### src/rtl/cart_loader.sv
// Cartridge loader: streams one image slot out of SPI flash with a single READ burst,
// writes it word by word through a ready/ack memory port, then checks the trailing flags word.
module cart_loader #(
    parameter int          WORD_BYTES    = 2,
    parameter int          ADDR_W        = 17,
    parameter int          IMAGE_WORDS   = 65536,
    parameter logic [23:0] BASE_ADDR     = 24'h040000,
    parameter int          SLOT_SHIFT    = 18,
    parameter int          SETTLE_CYCLES = 255,
    parameter bit          AUTOLOAD      = 1'b1
) (
    input  logic                    clock,
    input  logic                    reset,
    input  logic                    reload,
    input  logic [3:0]              index,
    output logic                    busy,
    output logic                    cart_ready,
    output logic                    cart_error,
    output logic [31:0]             flags_out,
    output logic [15:0]             checksum,
    output logic [ADDR_W-1:0]       mem_addr,
    output logic [8*WORD_BYTES-1:0] mem_wdata,
    output logic                    mem_we,
    input  logic                    mem_ack,
    output logic                    flash_csn,
    output logic                    flash_sck,
    output logic                    flash_mosi,
    input  logic                    flash_miso,
    output logic [2:0]              fsm_state
);

    typedef enum logic [2:0] {
        S_IDLE, S_CMD, S_DATA, S_WRITE, S_FLAGS, S_SETTLE, S_DONE, S_ERROR
    } state_t;

    localparam logic [ADDR_W-1:0] LAST_WORD = ADDR_W'(IMAGE_WORDS - 1);
    localparam logic [1:0]        LAST_BYTE = 2'(WORD_BYTES - 1);
    localparam logic [15:0]       SETTLE_END = 16'(SETTLE_CYCLES);

    state_t                  state, state_n;
    logic [3:0]              index_q;
    logic                    autoload_pending;
    logic [5:0]              cnt;
    logic [31:0]             cmd_sr;
    logic [6:0]              sh;
    logic [1:0]              byte_idx;
    logic [8*WORD_BYTES-1:0] word_sr, word_next;
    logic [ADDR_W-1:0]       word_cnt;
    logic [15:0]             settle_cnt;
    logic [7:0]              byte_now;
    logic [3:0]              slot;
    logic [23:0]             start_addr;
    logic                    start;

    // Every load, including the boot-time one, begins from the same start event.
    assign start      = reload || (state == S_IDLE && autoload_pending);
    assign slot       = reload ? index : index_q;
    assign start_addr = BASE_ADDR + (24'(slot) << SLOT_SHIFT);
    assign byte_now   = {sh, flash_miso};
    assign fsm_state  = state;

    always_comb begin
        word_next = word_sr;
        for (int b = 0; b < WORD_BYTES; b++) begin
            if (byte_idx == 2'(b)) word_next[b*8 +: 8] = byte_now;
        end
    end

    always_ff @(posedge clock) begin
        if (reset) state <= S_IDLE;
        else       state <= state_n;
    end

    always_comb begin
        state_n = state;
        if (reload) begin
            state_n = S_CMD;
        end else begin
            case (state)
                S_IDLE:   if (autoload_pending) state_n = S_CMD;
                S_CMD:    if (cnt == 6'd63) state_n = S_DATA;
                S_DATA:   if (cnt[3:0] == 4'hF && byte_idx == LAST_BYTE) state_n = S_WRITE;
                S_WRITE:  if (mem_ack) state_n = (word_cnt == LAST_WORD) ? S_FLAGS : S_DATA;
                S_FLAGS:  if (cnt == 6'd63) state_n = S_SETTLE;
                S_SETTLE: begin
                    if (settle_cnt == SETTLE_END) begin
                        if (flags_out[31:16] == checksum || flags_out[31:16] == 16'h0000)
                            state_n = S_DONE;
                        else
                            state_n = S_ERROR;
                    end
                end
                default:  state_n = state;
            endcase
        end
    end

    // SPI bit = low phase (MOSI valid) then high phase; MISO sampled as the high phase ends.
    always_comb begin
        busy       = 1'b0;
        cart_ready = 1'b0;
        cart_error = 1'b0;
        mem_we     = 1'b0;
        flash_csn  = 1'b1;
        flash_sck  = 1'b0;
        flash_mosi = 1'b0;
        case (state)
            S_CMD: begin
                busy       = 1'b1;
                flash_csn  = 1'b0;
                flash_sck  = cnt[0];
                flash_mosi = cmd_sr[31];
            end
            S_DATA, S_FLAGS: begin
                busy      = 1'b1;
                flash_csn = 1'b0;
                flash_sck = cnt[0];
            end
            S_WRITE: begin
                busy      = 1'b1;
                flash_csn = 1'b0;
                mem_we    = 1'b1;
            end
            S_SETTLE: busy       = 1'b1;
            S_DONE:   cart_ready = 1'b1;
            S_ERROR:  cart_error = 1'b1;
            default:  busy       = 1'b0;
        endcase
        if (reload) begin
            flash_csn  = 1'b1;
            flash_sck  = 1'b0;
            flash_mosi = 1'b0;
            mem_we     = 1'b0;
            cart_ready = 1'b0;
            cart_error = 1'b0;
        end
    end

    always_ff @(posedge clock) begin
        if (reset) begin
            index_q          <= '0;
            autoload_pending <= AUTOLOAD;
            cnt              <= '0;
            cmd_sr           <= '0;
            sh               <= '0;
            byte_idx         <= '0;
            word_sr          <= '0;
            word_cnt         <= '0;
            settle_cnt       <= '0;
            checksum         <= '0;
            flags_out        <= '0;
            mem_addr         <= '0;
            mem_wdata        <= '0;
        end else if (start) begin
            if (reload) index_q <= index;
            autoload_pending <= 1'b0;
            cnt              <= '0;
            cmd_sr           <= {8'h03, start_addr};
            byte_idx         <= '0;
            word_cnt         <= '0;
            settle_cnt       <= '0;
            checksum         <= '0;
            flags_out        <= '0;
        end else begin
            case (state)
                S_CMD: begin
                    cnt <= cnt + 6'd1;
                    if (cnt[0]) cmd_sr <= {cmd_sr[30:0], 1'b0};
                end
                S_DATA: begin
                    cnt <= cnt + 6'd1;
                    if (cnt[0]) sh <= byte_now[6:0];
                    if (cnt[3:0] == 4'hF) begin
                        cnt      <= '0;
                        checksum <= checksum + 16'(byte_now);
                        word_sr  <= word_next;
                        if (byte_idx == LAST_BYTE) begin
                            byte_idx  <= '0;
                            mem_wdata <= word_next;
                            mem_addr  <= word_cnt;
                        end else begin
                            byte_idx <= byte_idx + 2'd1;
                        end
                    end
                end
                S_WRITE: begin
                    if (mem_ack && word_cnt != LAST_WORD) word_cnt <= word_cnt + ADDR_W'(1);
                end
                S_FLAGS: begin
                    cnt <= cnt + 6'd1;
                    if (cnt[0]) sh <= byte_now[6:0];
                    // Flags arrive little-endian and stay out of the checksum.
                    if (cnt[3:0] == 4'hF) flags_out <= {byte_now, flags_out[31:8]};
                end
                S_SETTLE: settle_cnt <= settle_cnt + 16'd1;
                default: ;
            endcase
        end
    end

endmodule
### config.mk
export PLATFORM = asap7
export DESIGN_NAME = cart_loader
export DESIGN_NICKNAME = d
export VERILOG_FILES = /design/src/rtl/cart_loader.sv
export SDC_FILE = /design/constraint.sdc
export NUM_CORES = 1
export LEC_CHECK = 0
export BUFFER_PORTS_ARGS = -buffer_cell BUFx2_ASAP7_75t_R
export CAP_MARGIN = 20
export CORE_MARGIN = 1.5
export CORE_UTILIZATION = 40
export CORNER = BC
export CTS_CLUSTER_SIZE = 10
export DETAILED_ROUTE_END_ITERATION = 10
export PLACE_DENSITY = 0.69
export SLEW_MARGIN = 20
export SYNTH_ARGS = -nofsm -noshare
export SYNTH_HDL_FRONTEND = slang
export SYNTH_SLANG_ARGS = --single-unit
### constraint.sdc
# times in ps, capacitances in fF
create_clock -name clock -period 710 [get_ports clock]
set_input_delay 35.5 -clock clock [delete_from_list [all_inputs] [get_ports clock]]
set_output_delay 35.5 -clock clock [all_outputs]
set_load 5 [all_outputs]
==> flow_summary.toml, run 1 <==
[outcome]
run_status = "completed"

[cts]
holdBufCountCts = 2
post-cts-setup-buffer-count = 0
ctsResizeCount = 0
cts-buffers-inserted = 17
root_buffer = "BUFx4"
clkTransAtPathRegs_ps = 14
clock_latency_ps = 64
cts-htree-levels = 4
cts_num_sinks = 159
max-clock-path-buffers = 2
cts_tree = "done"

[grt]
largest_net_degree_at_the_start_of_global_routing = 95
grt_use_total_pct = 6.550
via_count_of_the_first_global_routing_pass = 6726
globalRoute.totalOverflow = 0
grt_first_pass_wirelength_mm = 3.336

[worst_hold_path]
worstHoldPathType = "input pin to register"
timing.hold.worst_path_depth = 3

[finish]
final_nets = 921
cell_area_after_layout_um2 = 123.4
area.growth.synth_to_final_pct = 10.59
layout-drive-gt1-share_pct = 37.27
final_util_pct = 44.91
final_cells = 1045
num_antenna_cells = 0

[synthesis]
synth.most_common_cell = "DFFHQNx1"
synth.cell_area_um2 = 111.6
yosysSeqAreaShare_pct = 41.54
synth.lib_cells_used.distinct = 40
synthesis.instances = 849
yosys.area.top_type_share_pct = 41.54
synth_warnings = 1
synth_top_cells_by_area = "DFFHQNx1 (42%), OA211x2 (8.7%), NAND2x1 (7.1%)"
postSynthAreaPerCell_um2 = 0.1315
synth_seq_cells = 159
yosys-top-cells-count = "DFFHQNx1 (159), INVx1 (110), NAND2x1 (91), OA211x2 (83), BUFx2 (43)"
primary_ff_master_synth = "DFFHQNx1"
synth_top_area_cell = "DFFHQNx1"
synthesis.nets = 859
postSynth.asyncResetShare_pct = 0

[timing]
min_period_ps = 332.2
rsz0062_at_grt = "false"
finClkSkew_ps = 5.031
fin_tns_setup_ps = 0
max_slew_margin_pct = 24.69
setup-violations-final = 0
final_max_slew_viol_count = 0
timing.fmax_ghz = 3.010
timing_hold_violations_final = 0
worst_margin_pin_slew_ps = 241.0
layout_worst_path_cycle_share_pct = 46.79

[place]
post_dp_cell_area_um2 = 117.4
globalplace.congestion = 0.5278
buffer_ports.inserted = 99
place_inst = 1012
place.detailed.hpwl_mm = 1.498

[route]
via_count = 7333
drtIter0Drc = 215
drt-pass1-iter-count = 4
detail_route.wirelength.m2_um = 886
wl_mm = 2.096
top_layer_used = "M5"
antenna_violating_nets_post_route = 0
wl_per_cell_um = 2.006
route.m4.wl_um = 176
drt-vias-per-instance = 7.017
wl_m3_um = 974
post-route-drc-count = 0

[floorplanning]
die_area_um2 = 388.2
core_footprint_um2 = 274.8
die_height_um = 19.70
start_util_pct = 40.61
chipWidth_um = 19.70
io-pin-count = 100
core.rowCount = 61

[power]
netSwitchingFraction_pct = 23.10
cellPowerDensity_nw_per_um2 = 5734
netSwitchingPower_w = 0.0001635
p_int_w = 0.0005442
static_leakage_nw = 81.13
power.total_w = 0.0007078
combinationalPowerShare_pct = 4.6
power.clock.fraction_pct = 46.8
power.sequential.fraction_pct = 48.6
ir_drop_mv = 2.941

[setup_path]
worstRegToRegCells = 4
worstSetupEndpointType = "register"
critical_path.max_fanout = 94
cp_data_required_time_ps = 770
setup.worst_path.class = "register to register"
worstPathArrival_ps = 392
cp-start-kind = "register"

[run]
cap_violations = 0
==> power groups by stage <==
stage               clock network (W)  registers, W   logic, W
floorplan                           0      0.000353  0.0000316
global placement                    0      0.000355  0.0000325
detailed placement                  0      0.000355  0.0000326
CTS                          0.000335      0.000344  0.0000329
global route                 0.000346      0.000344  0.0000346
finish                       0.000331      0.000344  0.0000328
==> flip-flops by register name, summed over array words and instances, names as in the netlist <==
name,count
index_q,4
sh,7
cmd_sr,14
checksum,16
fsm_state,3
settle_cnt,16
byte_idx,2
autoload_pending,1
word_cnt,17
flags_out,32
mem_addr,17
cnt,6
mem_wdata,16
word_sr,8
==> per-layer routing <==
layer | track usage [%] | vias up
M1 | - | 2964
M2 | 15.27 | 3999
M3 | 12.56 | 308
M4 | 2.312 | 62
M5 | 1.916 | 0
M6 | 0 | 0
M7 | 0 | -
==> area by class of cell <==
class                   instances  area [µm²]
fillers                      1349       151.4
multi-input cells             518       55.17
flip-flops and latches        159       46.36
repair buffers                102       7.450
inverters                     113       5.016
clock buffers                  23       4.666
well taps                     122       3.558
clock inverters                 8       1.210
==> cells in the final DEF, fill, tap and decap left out, types with 20 or more instances in the layout <==
| cell | count |
|---|---|
| AO21x1 | 32 |
| BUFx2 | 102 |
| OR4x1 | 20 |
| XNOR2x2 | 29 |
| OR3x1 | 34 |
| AND2x2 | 36 |
| OA211x2 | 83 |
| NAND2x1 | 91 |
| AND3x1 | 32 |
| OR2x2 | 21 |
| OAI21x1 | 26 |
| INVx1 | 110 |
| DFFHQNx1 | 159 |
| AOI21x1 | 24 |
==> metrics by stage <==
step | hold WS, ps | setup slack [ps]
floorplan | 35.13 | 451.6
global placement | 36.19 | 332.5
detailed placement | 36.30 | 332.9
CTS | 0.7595 | 382.5
global route | 0.2517 | 364.9
finish | 2.617 | 377.8
==> worst paths after layout <==
check | start | endpoint | slack [ps]
hold / removal | index[2] | index_q[2]$_SDFFE_PP0P_ | 3
setup / recovery | fsm_state[1]$_SDFFE_PP0P_ | flags_out[3]$_SDFFE_PP0P_ | 378
hold reg to reg | mem_wdata[9]$_SDFFE_PP0P_ | mem_wdata[9]$_SDFFE_PP0P_ | 36
setup reg to reg | fsm_state[1]$_SDFFE_PP0P_ | flags_out[3]$_SDFFE_PP0P_ | 378
==> worst max-delay path: stages, from the launching register on <==
cell	delay [ps]
DFFHQNx1	76
AND3x1	40
AOI21x1	29
AND2x2	94
OA211x2	72
==> logic make-up after synthesis <==
| family | Yosys count | synth area share (%) |
|---|---|---|
| and+or+nand+nor | 275 | 22.34 |
| buffers and inverters | 172 | 9.027 |
| DFF | 159 | 41.54 |
| AOI/OAI and AO/OA | 191 | 19.65 |
| adders and majority gates | 5 | 0.6532 |
| xor gates and xnor gates | 47 | 6.793 |
No activity file was read; power rests on OpenSTA's default activity.
==> run 2, diff against run 1 <==
- ABC_AREA: not set -> 1
- clock period: 710 -> 320 ps (I/O delays scaled with it)
==> flow_summary.toml, run 2 <==
[outcome]
run_status = "completed"

[timing]
timing.fmax_ghz = 3.331
rsz0062_at_grt = "false"
max_slew_margin_pct = 66.24
final_max_slew_viol_count = 0
layout_worst_path_cycle_share_pct = 93.82
timing_hold_violations_final = 0
finClkSkew_ps = 4.843
setup-violations-final = 0
worst_margin_pin_slew_ps = 108.0
setup_slack_ps = 19.77
fin_tns_setup_ps = 0
min_period_ps = 300.2

[setup_path]
setup.worst_path.class = "register to output port"
crit_path_max_incr_delay_ps = 50
crit_path_cell_chain = "INVx4 > NOR2x2 > NAND2x1 > NOR2x2 > AO21x1 > AND2x2 > BUFx2"
cp-start-kind = "register"
crit_path_top_delay_cell = "DFFHQNx1"
cp_data_required_time_ps = 304
worstSetupEndpointType = "output port"
worstPathArrival_ps = 284
critical-path-top-cell-by-count = "NOR2x2"
critical_path.max_fanout = 10

[power]
cellPowerDensity_nw_per_um2 = 12000
ir_drop_mv = 4.169
power.total_w = 0.001657
static_leakage_nw = 90.58

[grt]
globalRoute.totalOverflow = 0
grt_first_pass_wirelength_mm = 3.753
grt_use_total_pct = 6.980
via_count_of_the_first_global_routing_pass = 7481
largest_net_degree_at_the_start_of_global_routing = 41

[route]
wl_per_cell_um = 1.966
post-route-drc-count = 0
via_count = 8112
antenna_violating_nets_post_route = 0
drt-pass1-iter-count = 3
wl_mm = 2.367
drt-vias-per-instance = 6.738
drtIter0Drc = 144

[finish]
cell_area_after_layout_um2 = 138.0
layout.filler_cells = 1459
final_util_pct = 46.81
layout.cells.most_common_list = "DFFHQNx1 (159), INVx1 (156), OA21x2 (128)"
largest_register_ffs = 32
area.growth.synth_to_final_pct = 14.21
num_antenna_cells = 0
layout-drive-gt1-share_pct = 37.29
layout.cells.most_common = "DFFHQNx1"
max_flop_register = "flags_out"
largestRegisters = "flags_out x32, mem_addr x17, word_cnt x17"
final_nets = 1075

[synthesis]
yosys.area.top_type_share_pct = 38.37
yosysSeqAreaShare_pct = 38.37
synth_top_area_cell = "DFFHQNx1"
primary_ff_master_synth = "DFFHQNx1"
synth_seq_cells = 159
postSynth.asyncResetShare_pct = 0
yosys-top-cells-count = "DFFHQNx1 (159), INVx1 (156), OA21x2 (128), NAND2x1 (81), NOR2x1 (69)"
synth_top_cells_by_area = "DFFHQNx1 (38%), OA21x2 (11%), NAND2x1 (5.9%)"
synthesis.nets = 969
synthesis.instances = 959
synth.cell_area_um2 = 120.8
synth.lib_cells_used.distinct = 40
synth.most_common_cell = "DFFHQNx1"
postSynthAreaPerCell_um2 = 0.1260
synth_warnings = 1

[place]
dpl_worst_slack_ps = 70.12
globalplace.congestion = 0.5508
place.detailed.hpwl_mm = 1.737
buffer_ports.inserted = 99
post_dp_cell_area_um2 = 128.9

[floorplanning]
die_area_um2 = 415.3
chipWidth_um = 20.38
core_footprint_um2 = 294.9
die_height_um = 20.38
io-pin-count = 100
core.rowCount = 63
start_util_pct = 40.98

[worst_hold_path]
worstHoldPathType = "input pin to register"

[cts]
cts_num_sinks = 159
cts_tree = "done"
cts-htree-levels = 4
clock_latency_ps = 65
cts-buffers-inserted = 17
max-clock-path-buffers = 2
root_buffer = "BUFx4"
post-cts-setup-buffer-count = 0
clkTransAtPathRegs_ps = 15

[run]
cap_violations = 0
## run 2: changes by cell type in the layout (fill, tap and decap cells not counted), moves of 19 or more
cell	previous run	this run
OR3x1	34	2
OR2x2	21	2
AOI21x1	24	46
NOR2x1	16	69
OA211x2	83	11
OA21x2	12	128
INVx1	110	156
## run 2: area by class of cell
| type | count | area [µm²] | share of cell area [%] |
|---|---|---|---|
| Multi-Input combinational cell | 594 | 63.38 | 45.92 |
| Clock inverter | 14 | 3.907 | 2.831 |
| Tap cell | 126 | 3.674 | 2.662 |
| Clock buffer | 18 | 3.805 | 2.757 |
| Sequential cell | 159 | 46.36 | 33.59 |
| Inverter | 166 | 7.436 | 5.388 |
| Timing Repair Buffer | 127 | 9.448 | 6.846 |
## run 2: worst max-delay path: cells and delay by family, from the launching register on
| family | cells | cell delay, ps |
|---|---|---|
| simple gates | 4 | 97 |
| flops | 1 | 50 |
| buf+inv | 2 | 36 |
| compound gates | 1 | 31 |
## run 2: per-stage QoR
step	instances	hold WS (ps)
floorplan	959	20.83
global placement	1153	40.42
detailed placement	1153	40.14
CTS	1204	0.6472
global route	1204	0.2510
finish	1204	2.290
## run 2: kinds of logic (layout without fill, tap and decap cells)
family	Yosys count	in the layout	share of synthesized area [%]
xor gates and xnor gates	42	42	5.574
buffers and inverters	206	325	9.182
AOI/OAI and AO/OA	275	275	24.32
DFF	159	159	38.37
adders and majority gates	3	3	0.3861
and+or+nand+nor	274	274	22.16
## run 2: metal layers
metal  vias to the layer above  routed length, µm  track usage (%)
M1                        3294                  -                -
M2                        4439                985            16.60
M3                         322               1138            13.66
M4                          57                192            2.230
M5                           0                 50            1.486
M6                           0                  0                0
M7                           -                  0                0
## run 2: report_power, final
part           switching, W  total [W]  internal [W]
Sequential       0.00000597   0.000762      0.000756
Clock              0.000392   0.000781      0.000389
Combinational     0.0000697   0.000114     0.0000439
## run 2: worst paths after layout
path                                   from                            end  slack, ps  depth (start not counted)
hold reg to reg     cmd_sr[24]$_SDFFE_PP0P_        cmd_sr[25]$_SDFFE_PP0P_         42                          1
setup / recovery  fsm_state[1]$_SDFFE_PP0P_                      flash_sck         20                          7
hold / removal                        reset  autoload_pending$_SDFFE_PP1P_          2                          3
setup reg to reg  fsm_state[0]$_SDFFE_PP0P_      mem_addr[11]$_SDFFE_PP0P_         65                          7
## run 2: repair_timing
action / CTS / global route
setup endpoints to repair: 0 / 0
hold buffers: 19 / 0
gates resized for setup: 0 / 0
endpoints found under the hold margin: 45 / 0
